File: src/rtl/room_occupancy_tracker_if.sv
// Sensor-side bundle of the room occupancy tracker: raw door sensor levels and
// control in, occupancy flags, totals and error flags out.
interface room_occupancy_tracker_if #(
  parameter int NROOMS = 8,
  parameter int CNT_W  = 4,
  parameter int SEL_W  = 3
);
  logic [NROOMS-1:0]  enter_raw;
  logic [NROOMS-1:0]  exit_raw;
  logic               clr_err;
  logic [SEL_W-1:0]   sel;
  logic [NROOMS-1:0]  rooms;
  logic [CNT_W+2:0]   occ_total;
  logic [CNT_W-1:0]   occ_sel;
  logic [NROOMS-1:0]  ovf;
  logic [NROOMS-1:0]  udf;

  modport master (
    output enter_raw, exit_raw, clr_err, sel,
    input  rooms, occ_total, occ_sel, ovf, udf
  );

  modport slave (
    input  enter_raw, exit_raw, clr_err, sel,
    output rooms, occ_total, occ_sel, ovf, udf
  );
endinterface

File: src/rtl/room_occupancy_tracker.sv
// Per-room occupancy counting from bouncy async door sensors: 2-flop sync,
// debounce, rising-edge event, saturating count with sticky ovf/udf flags.
module room_occupancy_tracker #(
  parameter int NROOMS  = 8,
  parameter int CNT_W   = 4,
  parameter int DEB_CYC = 3
) (
  input  logic                     clk,
  input  logic                     rst,
  room_occupancy_tracker_if.slave  bus
);
  localparam int NB    = 2 * NROOMS;
  localparam int DW    = 4;
  localparam int TOT_W = CNT_W + 3;
  localparam logic [CNT_W-1:0] CNT_MAX = {CNT_W{1'b1}};

  // Entry sensors occupy the low half, exit sensors the high half.
  logic [NB-1:0]     raw, s1_q, s2_q, acc_q, acc_d, acc_dly_q, evt;
  logic [DW-1:0]     dcnt_q [NB];
  logic [DW-1:0]     dcnt_d [NB];
  logic [CNT_W-1:0]  cnt_q [NROOMS];
  logic [CNT_W-1:0]  cnt_d [NROOMS];
  logic [NROOMS-1:0] ovf_q, ovf_d, udf_q, udf_d, ent_evt, ext_evt;

  assign raw     = {bus.exit_raw, bus.enter_raw};
  assign evt     = acc_q & ~acc_dly_q;
  assign ent_evt = evt[NROOMS-1:0];
  assign ext_evt = evt[NB-1:NROOMS];

  always_comb begin
    for (int b = 0; b < NB; b++) begin
      acc_d[b]  = acc_q[b];
      dcnt_d[b] = '0;
      if (s2_q[b] != acc_q[b]) begin
        if (dcnt_q[b] == DW'(DEB_CYC - 1)) acc_d[b] = ~acc_q[b];
        else                               dcnt_d[b] = dcnt_q[b] + DW'(1);
      end
    end
  end

  // Error flags: clear first, then any new error in the same cycle sets again.
  always_comb begin
    ovf_d = bus.clr_err ? '0 : ovf_q;
    udf_d = bus.clr_err ? '0 : udf_q;
    for (int i = 0; i < NROOMS; i++) begin
      cnt_d[i] = cnt_q[i];
      if (ent_evt[i] && !ext_evt[i]) begin
        if (cnt_q[i] == CNT_MAX) ovf_d[i] = 1'b1;
        else                     cnt_d[i] = cnt_q[i] + CNT_W'(1);
      end else if (ext_evt[i] && !ent_evt[i]) begin
        if (cnt_q[i] == '0) udf_d[i] = 1'b1;
        else                cnt_d[i] = cnt_q[i] - CNT_W'(1);
      end
    end
  end

  always_ff @(posedge clk or posedge rst) begin
    if (rst) begin
      s1_q      <= '0;
      s2_q      <= '0;
      acc_q     <= '0;
      acc_dly_q <= '0;
      ovf_q     <= '0;
      udf_q     <= '0;
      for (int b = 0; b < NB; b++)     dcnt_q[b] <= '0;
      for (int i = 0; i < NROOMS; i++) cnt_q[i]  <= '0;
    end else begin
      s1_q      <= raw;
      s2_q      <= s1_q;
      acc_q     <= acc_d;
      acc_dly_q <= acc_q;
      ovf_q     <= ovf_d;
      udf_q     <= udf_d;
      for (int b = 0; b < NB; b++)     dcnt_q[b] <= dcnt_d[b];
      for (int i = 0; i < NROOMS; i++) cnt_q[i]  <= cnt_d[i];
    end
  end

  always_comb begin
    bus.occ_total = '0;
    bus.occ_sel   = '0;
    for (int i = 0; i < NROOMS; i++) begin
      bus.rooms[i]  = (cnt_q[i] != '0);
      bus.occ_total = bus.occ_total + TOT_W'(cnt_q[i]);
    end
    if (32'(bus.sel) < NROOMS) bus.occ_sel = cnt_q[bus.sel];
  end

  assign bus.ovf = ovf_q;
  assign bus.udf = udf_q;
endmodule

File: src/flat_wrapper.sv
// flat-port wrapper written by rule: the top's interface ports become plain ports
module room_occupancy_tracker_flat 
#(
  parameter int NROOMS  = 8,
  parameter int CNT_W   = 4,
  parameter int DEB_CYC = 3
)
  (clk, rst, bus_enter_raw, bus_exit_raw, bus_clr_err, bus_sel, bus_rooms, bus_occ_total, bus_occ_sel, bus_ovf, bus_udf);
  room_occupancy_tracker_if #(.NROOMS(NROOMS), .CNT_W(CNT_W), .SEL_W(3)) bus_i ();
  input  logic clk;
  input  logic rst;
  input wire logic [$bits(bus_i.enter_raw)-1:0] bus_enter_raw;
  input wire logic [$bits(bus_i.exit_raw)-1:0] bus_exit_raw;
  input wire logic [$bits(bus_i.clr_err)-1:0] bus_clr_err;
  input wire logic [$bits(bus_i.sel)-1:0] bus_sel;
  output wire logic [$bits(bus_i.rooms)-1:0] bus_rooms;
  output wire logic [$bits(bus_i.occ_total)-1:0] bus_occ_total;
  output wire logic [$bits(bus_i.occ_sel)-1:0] bus_occ_sel;
  output wire logic [$bits(bus_i.ovf)-1:0] bus_ovf;
  output wire logic [$bits(bus_i.udf)-1:0] bus_udf;
  assign bus_i.enter_raw = bus_enter_raw;
  assign bus_i.exit_raw = bus_exit_raw;
  assign bus_i.clr_err = bus_clr_err;
  assign bus_i.sel = bus_sel;
  assign bus_rooms = bus_i.rooms;
  assign bus_occ_total = bus_i.occ_total;
  assign bus_occ_sel = bus_i.occ_sel;
  assign bus_ovf = bus_i.ovf;
  assign bus_udf = bus_i.udf;
  room_occupancy_tracker #(.NROOMS(NROOMS), .CNT_W(CNT_W), .DEB_CYC(DEB_CYC)) u_core (.clk(clk), .rst(rst), .bus(bus_i));
endmodule
File: config.mk
export PLATFORM = ihp-sg13g2
export DESIGN_NAME = room_occupancy_tracker_flat
export DESIGN_NICKNAME = d
export VERILOG_FILES = /design/src/rtl/room_occupancy_tracker_if.sv /design/src/rtl/room_occupancy_tracker.sv /design/src/flat_wrapper.sv
export SDC_FILE = /design/constraint.sdc
export NUM_CORES = 1
export LEC_CHECK = 0
export BUFFER_PORTS_ARGS = -buffer_cell sg13g2_buf_2
export CORE_MARGIN = 22
export CORE_UTILIZATION = 61
export DETAILED_ROUTE_END_ITERATION = 6
export GPL_TIMING_DRIVEN = 0
export PLACE_DENSITY = 0.86
export SETUP_SLACK_MARGIN = 0.3
export SKIP_LAST_GASP = 1
export SLEW_MARGIN = 20
export SYNTH_ARGS = -nofsm -noshare
export SYNTH_HDL_FRONTEND = slang
export SYNTH_SLANG_ARGS = --single-unit
File: constraint.sdc
create_clock -name clk -period 5.3 [get_ports clk]
set_input_delay 1.06 -clock clk [delete_from_list [all_inputs] [get_ports clk]]
set_output_delay 1.06 -clock clk [all_outputs]
set_load 0.05 [all_outputs]
==> results of run 1 <==
## where the power goes
part | switching, mW | total, mW | internal, mW
combinational | 1.23 | 1.99 | 0.761
sequential | 0.140 | 2.39 | 2.25
clock | 0.419 | 1.32 | 0.904
## cell usage in the layout, fill, tap and decap left out, types with 41 or more instances in the layout
master	n
nor2_1	111
nand2_1	62
o21ai_1	101
inv_1	88
buf_1	125
dfrbpq_1	176
nand2b_1	41
xnor2_1	54
buf_2	56
nand3_1	44
a21oi_1	67
## worst max-delay path, cell delays in order, from the launching register on
cell      delay [ns]
dfrbpq_1        0.17
buf_4           0.09
buf_1           0.17
xnor2_1         0.17
xnor2_1         0.13
xnor2_1         0.20
nor2_1          0.15
mux2_1          0.17
nand4_1         0.16
xnor2_1         0.18
a21o_2          0.14
nand3_1         0.09
a221oi_1        0.26
mux2_1          0.23
xnor2_1         0.09
buf_2           0.15
## area by class of cell
cell class,count,area [um^2]
plain buffers,73,595
clock buffers,49,1500
clock inverters,16,87.1
fillers,1151,7600
inverters,72,392
multi-input cells,695,7180
flip-flops and latches,176,8620
repair buffers,115,931
## worst paths after layout
check,slack (ns),to
worst min-delay path,0.19,u_core.s2_q[11]
worst min register to register,0.19,u_core.s2_q[11]
worst max-delay path,1.34,bus_occ_total[5]
worst max register to register,3.94,u_core.cnt_q[8]
min in group asynchronous,1.22,u_core.dcnt_q[21]
max in group asynchronous,3.20,u_core.acc_dly_q[5]
## routing by layer
layer / routed length [um] / GRT usage
Metal2: 14800 / 0.211
Metal5: 39 / 0
Metal4: 797 / 0
Metal3: 11700 / 0.129
## state kept, by name (all words and copies together) (netlist names)
name	cells
u_core.s2_q	16
u_core.s1_q	16
u_core.dcnt_q	64
u_core.bus.udf	8
u_core.acc_q	16
u_core.cnt_q	32
u_core.acc_dly_q	16
u_core.bus.ovf	8
## cells by family (layout without fill, tap and decap cells)
group | count (synthesis) | after routing | synth area share
flip-flops | 176 | 176 | 0.513
multiplexers | 37 | 37 | 0.0495
XOR/XNOR | 94 | 94 | 0.0813
AND/OR/NAND/NOR | 365 | 365 | 0.184
AO/OA/AOI/OAI | 199 | 199 | 0.113
buffers and inverters | 145 | 325 | 0.0588
==> results.md, run 1 <==
* Status: complete, but fails checks
* Failing checks: max-fanout violations
* Initial DRC Count at 369
* Pre-antenna DRT Iters at 4
* # diodes at 0
* Cell taking the most area after synthesis: dfrbpq_1
* Post-place setup slack at 1.73 ns
* Average cell area after synthesis at 16.5 um^2
* Global-route usage over all layers at 0.0828
* Largest net degree at the start of global routing at 17
* Max-fanout violation count at 1
* Post-CTS setup buffer count at 0
* Placed Instance Area at 17700 um^2
* Setup CP Type: flop to output port
* Register area share after synthesis at 0.513
* Vias at 7301
* Worst reg2reg startpoint: u_core.cnt_q[10]
* CTS tree: done
* Setup TNS at 0 ns
* Total power at 5.70 mW
* Die area at 44100 um^2
* Max VDD drop at 0.00463 V
* Share of the synthesized area in the top cell type at 0.513
* Clock Path Buffers at 3
* Wire per inst at 22.8 um
* Fin Clk Skew at 0.0121 ns
* Seq cells post-synth at 176
* Worst setup SP type: flop
* Final Max Slew Viols at 0
* Cell Count, Final, Fillers Out at 1196
* Final WS setup at 1.34 ns
* Final hold vios at 0
* CTS hold repair buffers at 0
* Sink Count at 176
* Hold Crit Class: flop to flop
* Core area at 26900 um^2
* Crit Path Max Fanout at 8
* Tmin final at 3.96 ns
* Post-DP HPWL at 20.4 mm
* Synth top cells by count: dfrbpq_1, nor2_1, o21ai_1, inv_1, a21oi_1
* Utilization after layout at 0.718
* Nets at 1204
* Syn Inst Count at 1016
* DIE WIDTH at 210 um
* N_taps at 0
* Area Growth Syn to Fin at 15.0%
* Post-Route WL at 27.3 mm
* Worst Max-Slew Pin Slew at 0.355 ns
* CTS buffer count at 49
* Site row count at 43
* Gr ovfl total at 0
* GP Congestion at 0.502
* Clock Latency Late Sink at 0.37 ns
* YS warnings at 1
* Initial antenna violation count at 0
* Die height at 210 um
* Pleak at 618 nW
* Synth top area cells: dfrbpq_1, o21ai_1, nor2_1
* Hold Path Stages at 0
* Slew HR at 0.858
* Achievable Freq at 0.253 GHz
* Top_reg_cell synth: dfrbpq_1
* CP arrival at 2.90 ns
* Max Cap Violations at 0
* Initial Utilization at 0.624
* IO Pins at 57
* First-pass GRT wire length at 44.1 mm
* Path depth of the worst reg2reg path at 7
* Hold WS at 0.188 ns
* Worst Setup End Kind: output port
* Post-CTS sizing at 0
* Leading cell type by number of instances after synthesis: dfrbpq_1
* CP required at 4.24 ns
* Hold_sp: u_core.s1_q[11]
* Ratio of final minimum period to clock period at 0.747
* Crit path launch: u_core.cnt_q[26]
* Share of cells above drive strength 1 at 0.0970
* Vias in the first global route at 7216
* Cells after DPL at 1131
* Clock root buffer: buf_8
* RSZ-0062 raised after global routing: false
* DRT antenna net count at 0
* Distinct cells, synth at 33
* Syn_nets at 1038
* Port Buffers at 53
* H-tree depth at 5
* Finish-stage setup viols at 0
* Routed vias/inst at 6.10
* Reg clk slew, reported paths at 0.03 ns
* Final Cell Area at 19300 um^2
* Netlist Area Pre-Place at 16800 um^2
* Post-route DRC at 0
* Pwr dens at 295 nW/um^2
Note: power is estimated with default switching activity, not from simulation.
==> run 2: changes to the inputs <==
==> constraint.sdc (replaced) <==
create_clock -name clk -period 3.65 [get_ports clk]
set_input_delay 0.73 -clock clk [delete_from_list [all_inputs] [get_ports clk]]
set_output_delay 0.73 -clock clk [all_outputs]
set_load 0.05 [all_outputs]
==> results.md, run 2 (synthesized netlist as in run 1, its figures left out) <==
* Setup TNS at 0 ns
* Vias in the first global route at 7329
* Clock Path Buffers at 3
* Placed Instance Area at 17700 um^2
* Routed vias/inst at 6.20
* Reg area at 8620 um^2
* Setup CP Type: flop to output port
* Final hold vios at 0
* Metal3 track demand over resource at 0.131
* Failing checks: max-fanout violations
* Worst Max-Slew Pin Slew at 0.373 ns
* Pre-antenna DRT Iters at 7
* Slew HR at 0.851
* Pleak at 606 nW
* Achievable Freq at 0.295 GHz
* Largest net degree at the start of global routing at 17
* CP required at 2.92 ns
* Most frequent cells in the layout: dfrbpq_1, buf_1, nor2_1
* # diodes at 0
* Die area at 44100 um^2
* Area of the multi-input gates at 7220 um^2
* Tmin final at 3.39 ns
* Crit Path Max Fanout at 4
* Sink Count at 176
* Post-Route WL at 29.0 mm
* Clock root buffer: buf_8
* Gr ovfl total at 0
* CP max-delay cell: o21ai_1
* Worst Setup End Kind: output port
* Top Family by Delay on Critical Path: XOR/XNOR gates
* Port Buffers at 53
* Fin Clk Skew at 0.00886 ns
* Pwr dens at 440 nW/um^2
* Share of cells above drive strength 1 at 0.110
* Nets at 1237
* Top flop regs: u_core.dcnt_q x64, u_core.cnt_q x32
* Total power at 8.65 mW
* Max VDD drop at 0.00730 V
* Final Cell Area at 19700 um^2
* Max Cap Violations at 0
* Die height at 210 um
* Core area at 26900 um^2
* DIE WIDTH at 210 um
* Status: complete, but fails checks
* CP max stage delay at 0.26 ns
* N_taps at 0
* Area Growth Syn to Fin at 17.2%
* Initial antenna violation count at 0
* Initial Utilization at 0.624
* Final Max Slew Viols at 0
* Vias at 7617
* Fill cells at 1103
* GP Congestion at 0.506
* Finish-stage setup viols at 0
* CTS buffer count at 49
* Global-route usage over all layers at 0.0868
* CTS tree: done
* Ratio of final minimum period to clock period at 0.928
* Post-route DRC at 0
* CTS hold repair buffers at 0
* Final WS setup at 0.265 ns
* Metal2 Usage GRT at 0.227
* RSZ-0062 raised after global routing: true
* H-tree depth at 5
* Reg clk slew, reported paths at 0.03 ns
* Initial DRC Count at 433
* Max-fanout violation count at 1
* First-pass GRT wire length at 46.2 mm
* Crit path cell chain: buf_8 > xnor2_1 > xnor2_1 > o21ai_1 > xnor2_1 > xnor2_1 > buf_1 > a21oi_2 > or3_1 > nand3_1 > buf_1 > nand3_1 > a221oi_1 > buf_2 > mux2_1 > xnor2_1 > buf_8
* Hold Crit Class: flop to flop
* Max reg flops at 64
* Wire per inst at 23.6 um
* Buffer and inverter count on the worst path at 5
* CP arrival at 2.66 ns
* Top Usage Layer GRT: Metal2
* Post-DP HPWL at 20.4 mm
* Site row count at 43
* Post-place setup slack at 0.462 ns
* GR Metal4 Demand/Resource at 0.000800
* Most common cell after layout, fill and taps aside: dfrbpq_1
* DRT antenna net count at 0
* Utilization after layout at 0.731
* Most flop-heavy register: u_core.dcnt_q
* Clock Latency Late Sink at 0.38 ns
* Worst setup SP type: flop
* Most frequent CP cell: xnor2_1
* IO Pins at 57
[run 2: what timing repair did]
action | 4_1_cts | 5_1_grt
resized for setup | 9 | 17
endpoints found under the setup margin | 3 | 4
pin swaps | 16 | 24
setup buffers | 18 | 17
[run 2: final timing paths]
path / start / to / slack (ns) / cells past startpoint
min in group asynchronous: rst / u_core.dcnt_q[3] / 0.97 / 4
min reg2reg: u_core.s1_q[11] / u_core.s2_q[11] / 0.19 / 0
max in group asynchronous: rst / u_core.acc_dly_q[10] / 1.82 / 7
max reg2reg: u_core.cnt_q[10] / u_core.cnt_q[8] / 2.27 / 7
max: u_core.cnt_q[29] / bus_occ_total[5] / 0.26 / 17
min: u_core.s1_q[11] / u_core.s2_q[11] / 0.19 / 0
[run 2: worst register-to-register path: cells and delay by family, from the launching register on]
kind,cells,stage delay (ns)
buffers and inverters,4,0.62
AND/OR/NAND/NOR,1,0.20
flip-flops,1,0.17
AO/OA/AOI/OAI,1,0.14
XOR/XNOR,1,0.12
[run 2: power by group]
group | internal, mW | total [mW] | switching (mW)
combinational | 1.35 | 3.23 | 1.88
clock | 1.31 | 1.94 | 0.628
sequential | 3.27 | 3.48 | 0.207
total | 5.94 | 8.65 | 2.72
[run 2: layout make-up]
class                           count  area share
Buffer                             73      0.0302
Clock buffer                       49      0.0764
Clock inverter                     16     0.00443
Inverter                           72      0.0200
Multi-Input combinational cell    695       0.367
Sequential cell                   176       0.438
Timing Repair Buffer              148      0.0635
[run 2: metal layers]
metal | wire [um] | vias to the layer above
Metal1 | - | 3926
Metal2 | 15800 | 3436
Metal3 | 12000 | 255
Metal4 | 1210 | 0
Metal5 | 0 | -
[run 2: stage by stage]
step | hold slack, ns | std cells
finish | 0.191 | 1229
global placement | 0.184 | 1069
global route | 0.193 | 1229
floorplan | 0.184 | 1016
CTS | 0.186 | 1212
detailed placement | 0.184 | 1129
==> run 3: changes to the inputs <==
--- a/config.mk
+++ b/config.mk
@@ -6,6 +6,7 @@
 export NUM_CORES = 1
 export LEC_CHECK = 0
 export BUFFER_PORTS_ARGS = -buffer_cell sg13g2_buf_2
+export CORE_ASPECT_RATIO = 1.4
 export CORE_MARGIN = 22
 export CORE_UTILIZATION = 61
 export DETAILED_ROUTE_END_ITERATION = 6
==> results.md, run 3 (synthesized netlist as in run 1, its figures left out) <==
* Status: complete, but fails checks
* Failing checks: max-fanout violations
* Reg clk slew, reported paths at 0.03 ns
* Clock root buffer: buf_8
* Crit Path Max Fanout at 6
* N_taps at 0
* Site row count at 51
* Post-DP HPWL at 20.6 mm
* Final WS setup at 0.279 ns
* Worst reg2reg startpoint: u_core.cnt_q[10]
* Pre-antenna DRT Iters at 4
* CTS tree: done
* Path depth of the worst reg2reg path at 7
* Routed vias/inst at 6.35
* Hold Crit Class: flop to flop
* Fin Clk Skew at 0.00848 ns
* CP arrival at 2.64 ns
* Internal at 5.84 mW
* RR Endpoint: u_core.cnt_q[8]
* Vias in the first global route at 7193
* IO Pins at 57
* Port Buffers at 53
* GP Congestion at 0.490
* Most common cell after layout, fill and taps aside: dfrbpq_1
* Cell Count, Final, Fillers Out at 1217
* Placed Instance Area at 17700 um^2
* Post-Route WL at 29.9 mm
* Global-route usage over all layers at 0.0904
* Worst R2R Setup Slack at 2.25 ns
* Final hold vios at 0
* First-pass GRT wire length at 47.0 mm
* Initial DRC Count at 569
* Pwr dens at 436 nW/um^2
* Initial Utilization at 0.624
* Final Cell Area at 19600 um^2
* Setup TNS at 0 ns
* Total power at 8.54 mW
* Largest net degree at the start of global routing at 17
* Post-place setup slack at 0.400 ns
* DIE WIDTH at 184 um
* Most frequent cells in the layout: dfrbpq_1, buf_1, nor2_1
* Worst setup SP type: flop
* Most flop-heavy register: u_core.dcnt_q
* Max reg flops at 64
* Final Max Slew Viols at 0
* # diodes at 0
* Crit path launch: u_core.cnt_q[29]
* DRT antenna net count at 0
* Gr ovfl total at 0
* Slew HR at 0.853
* Initial antenna violation count at 0
* Reported net switching power at 2.69 mW
* CTS buffer count at 49
* Max-fanout violation count at 1
* Max Cap Violations at 0
* Vias at 7729
* Max VDD drop at 0.00781 V
* Post-route DRC at 0
* Core area at 26900 um^2
* RSZ-0062 raised after global routing: true
* Area Growth Syn to Fin at 16.7%
* Worst Setup End Kind: output port
* Comb pwr share at 0.364
* Finish-stage setup viols at 0
* Tmin final at 3.37 ns
* Nets at 1225
* Seq pwr share at 0.408
* Die area at 44300 um^2
* Clock Latency Late Sink at 0.37 ns
* Die height at 240 um
* Top flop regs: u_core.dcnt_q x64, u_core.cnt_q x32
* Clock Path Buffers at 3
* Ratio of final minimum period to clock period at 0.923
* Share of cells above drive strength 1 at 0.108
* Cells after DPL at 1128
* Clock power share at 0.228
* Pleak at 611 nW
* Wire per inst at 24.6 um
* Worst Max-Slew Pin Slew at 0.369 ns
* H-tree depth at 5
* Critical Path End: bus_occ_total[5]
* Sink Count at 176
* Achievable Freq at 0.297 GHz
* Switching Share at 0.316
* Setup CP Type: flop to output port
* CP required at 2.92 ns
run 3: what timing repair did:
item | CTS | global route
hold endpoints to repair | 0 | 0
setup buffers | 19 | 5
pin swaps | 16 | 7
endpoints found under the setup margin | 3 | 4
hold buffers | 0 | 0
gates resized for setup | 17 | 6
run 3: layer usage:
| metal | track usage | wire [um] | vias up | part of all wire |
|---|---|---|---|---|
| Metal5 | 0 | 19 | - | 0.00064 |
| Metal4 | 0.00363 | 2330 | 4 | 0.078 |
| Metal3 | 0.116 | 11000 | 395 | 0.37 |
| Metal2 | 0.259 | 16500 | 3407 | 0.55 |
| Metal1 | - | - | 3923 | - |
run 3: worst min path at each step:
stage / from / to / depth (start not counted) / slack [ns]
after floorplan: u_core.s1_q[0] / u_core.s2_q[0] / 0 / 0.18
after global placement: u_core.s1_q[10] / u_core.s2_q[10] / 0 / 0.18
after detailed placement: u_core.s1_q[11] / u_core.s2_q[11] / 0 / 0.18
after CTS: u_core.s1_q[12] / u_core.s2_q[12] / 0 / 0.18
after global routing: u_core.s1_q[14] / u_core.s2_q[14] / 0 / 0.19
final: u_core.s1_q[7] / u_core.s2_q[7] / 0 / 0.19
run 3: cell type report:
cell class	instances	area [um^2]
Clock inverter	16	87.1
Timing Repair Buffer	136	1180
Clock buffer	49	1500
Fill cell	1101	7320
Sequential cell	176	8620
Multi-Input combinational cell	695	7210
Inverter	72	394
Buffer	73	606
run 3: per-stage QoR:
step | util | hold slack (ns)
floorplan | - | 0.184
global placement | 0.642 | 0.184
detailed placement | 0.657 | 0.184
CTS | 0.725 | 0.183
global route | 0.728 | 0.188
finish | 0.728 | 0.187
run 3: power groups by stage:
stage          registers (mW)  clock network [mW]  logic (mW)
2_1_floorplan            3.50                   0        2.19
3_3_place_gp             3.49                   0        2.76
3_5_place_dp             3.49                   0        2.86
4_1_cts                  3.48                1.96        2.99
5_1_grt                  3.52                2.05        3.38
6_report                 3.48                1.95        3.11
run 3: critical path, stage by stage, from the launching register on:
cell,delay [ns]
dfrbpq_1,0.19
buf_8,0.08
xnor2_1,0.09
xnor2_1,0.15
xnor2_1,0.26
xnor2_1,0.22
xor2_1,0.22
mux2_1,0.20
o21ai_1,0.04
buf_2,0.12
nor2_1,0.04
a221oi_1,0.21
mux2_1,0.21
xnor2_1,0.11
buf_8,0.11
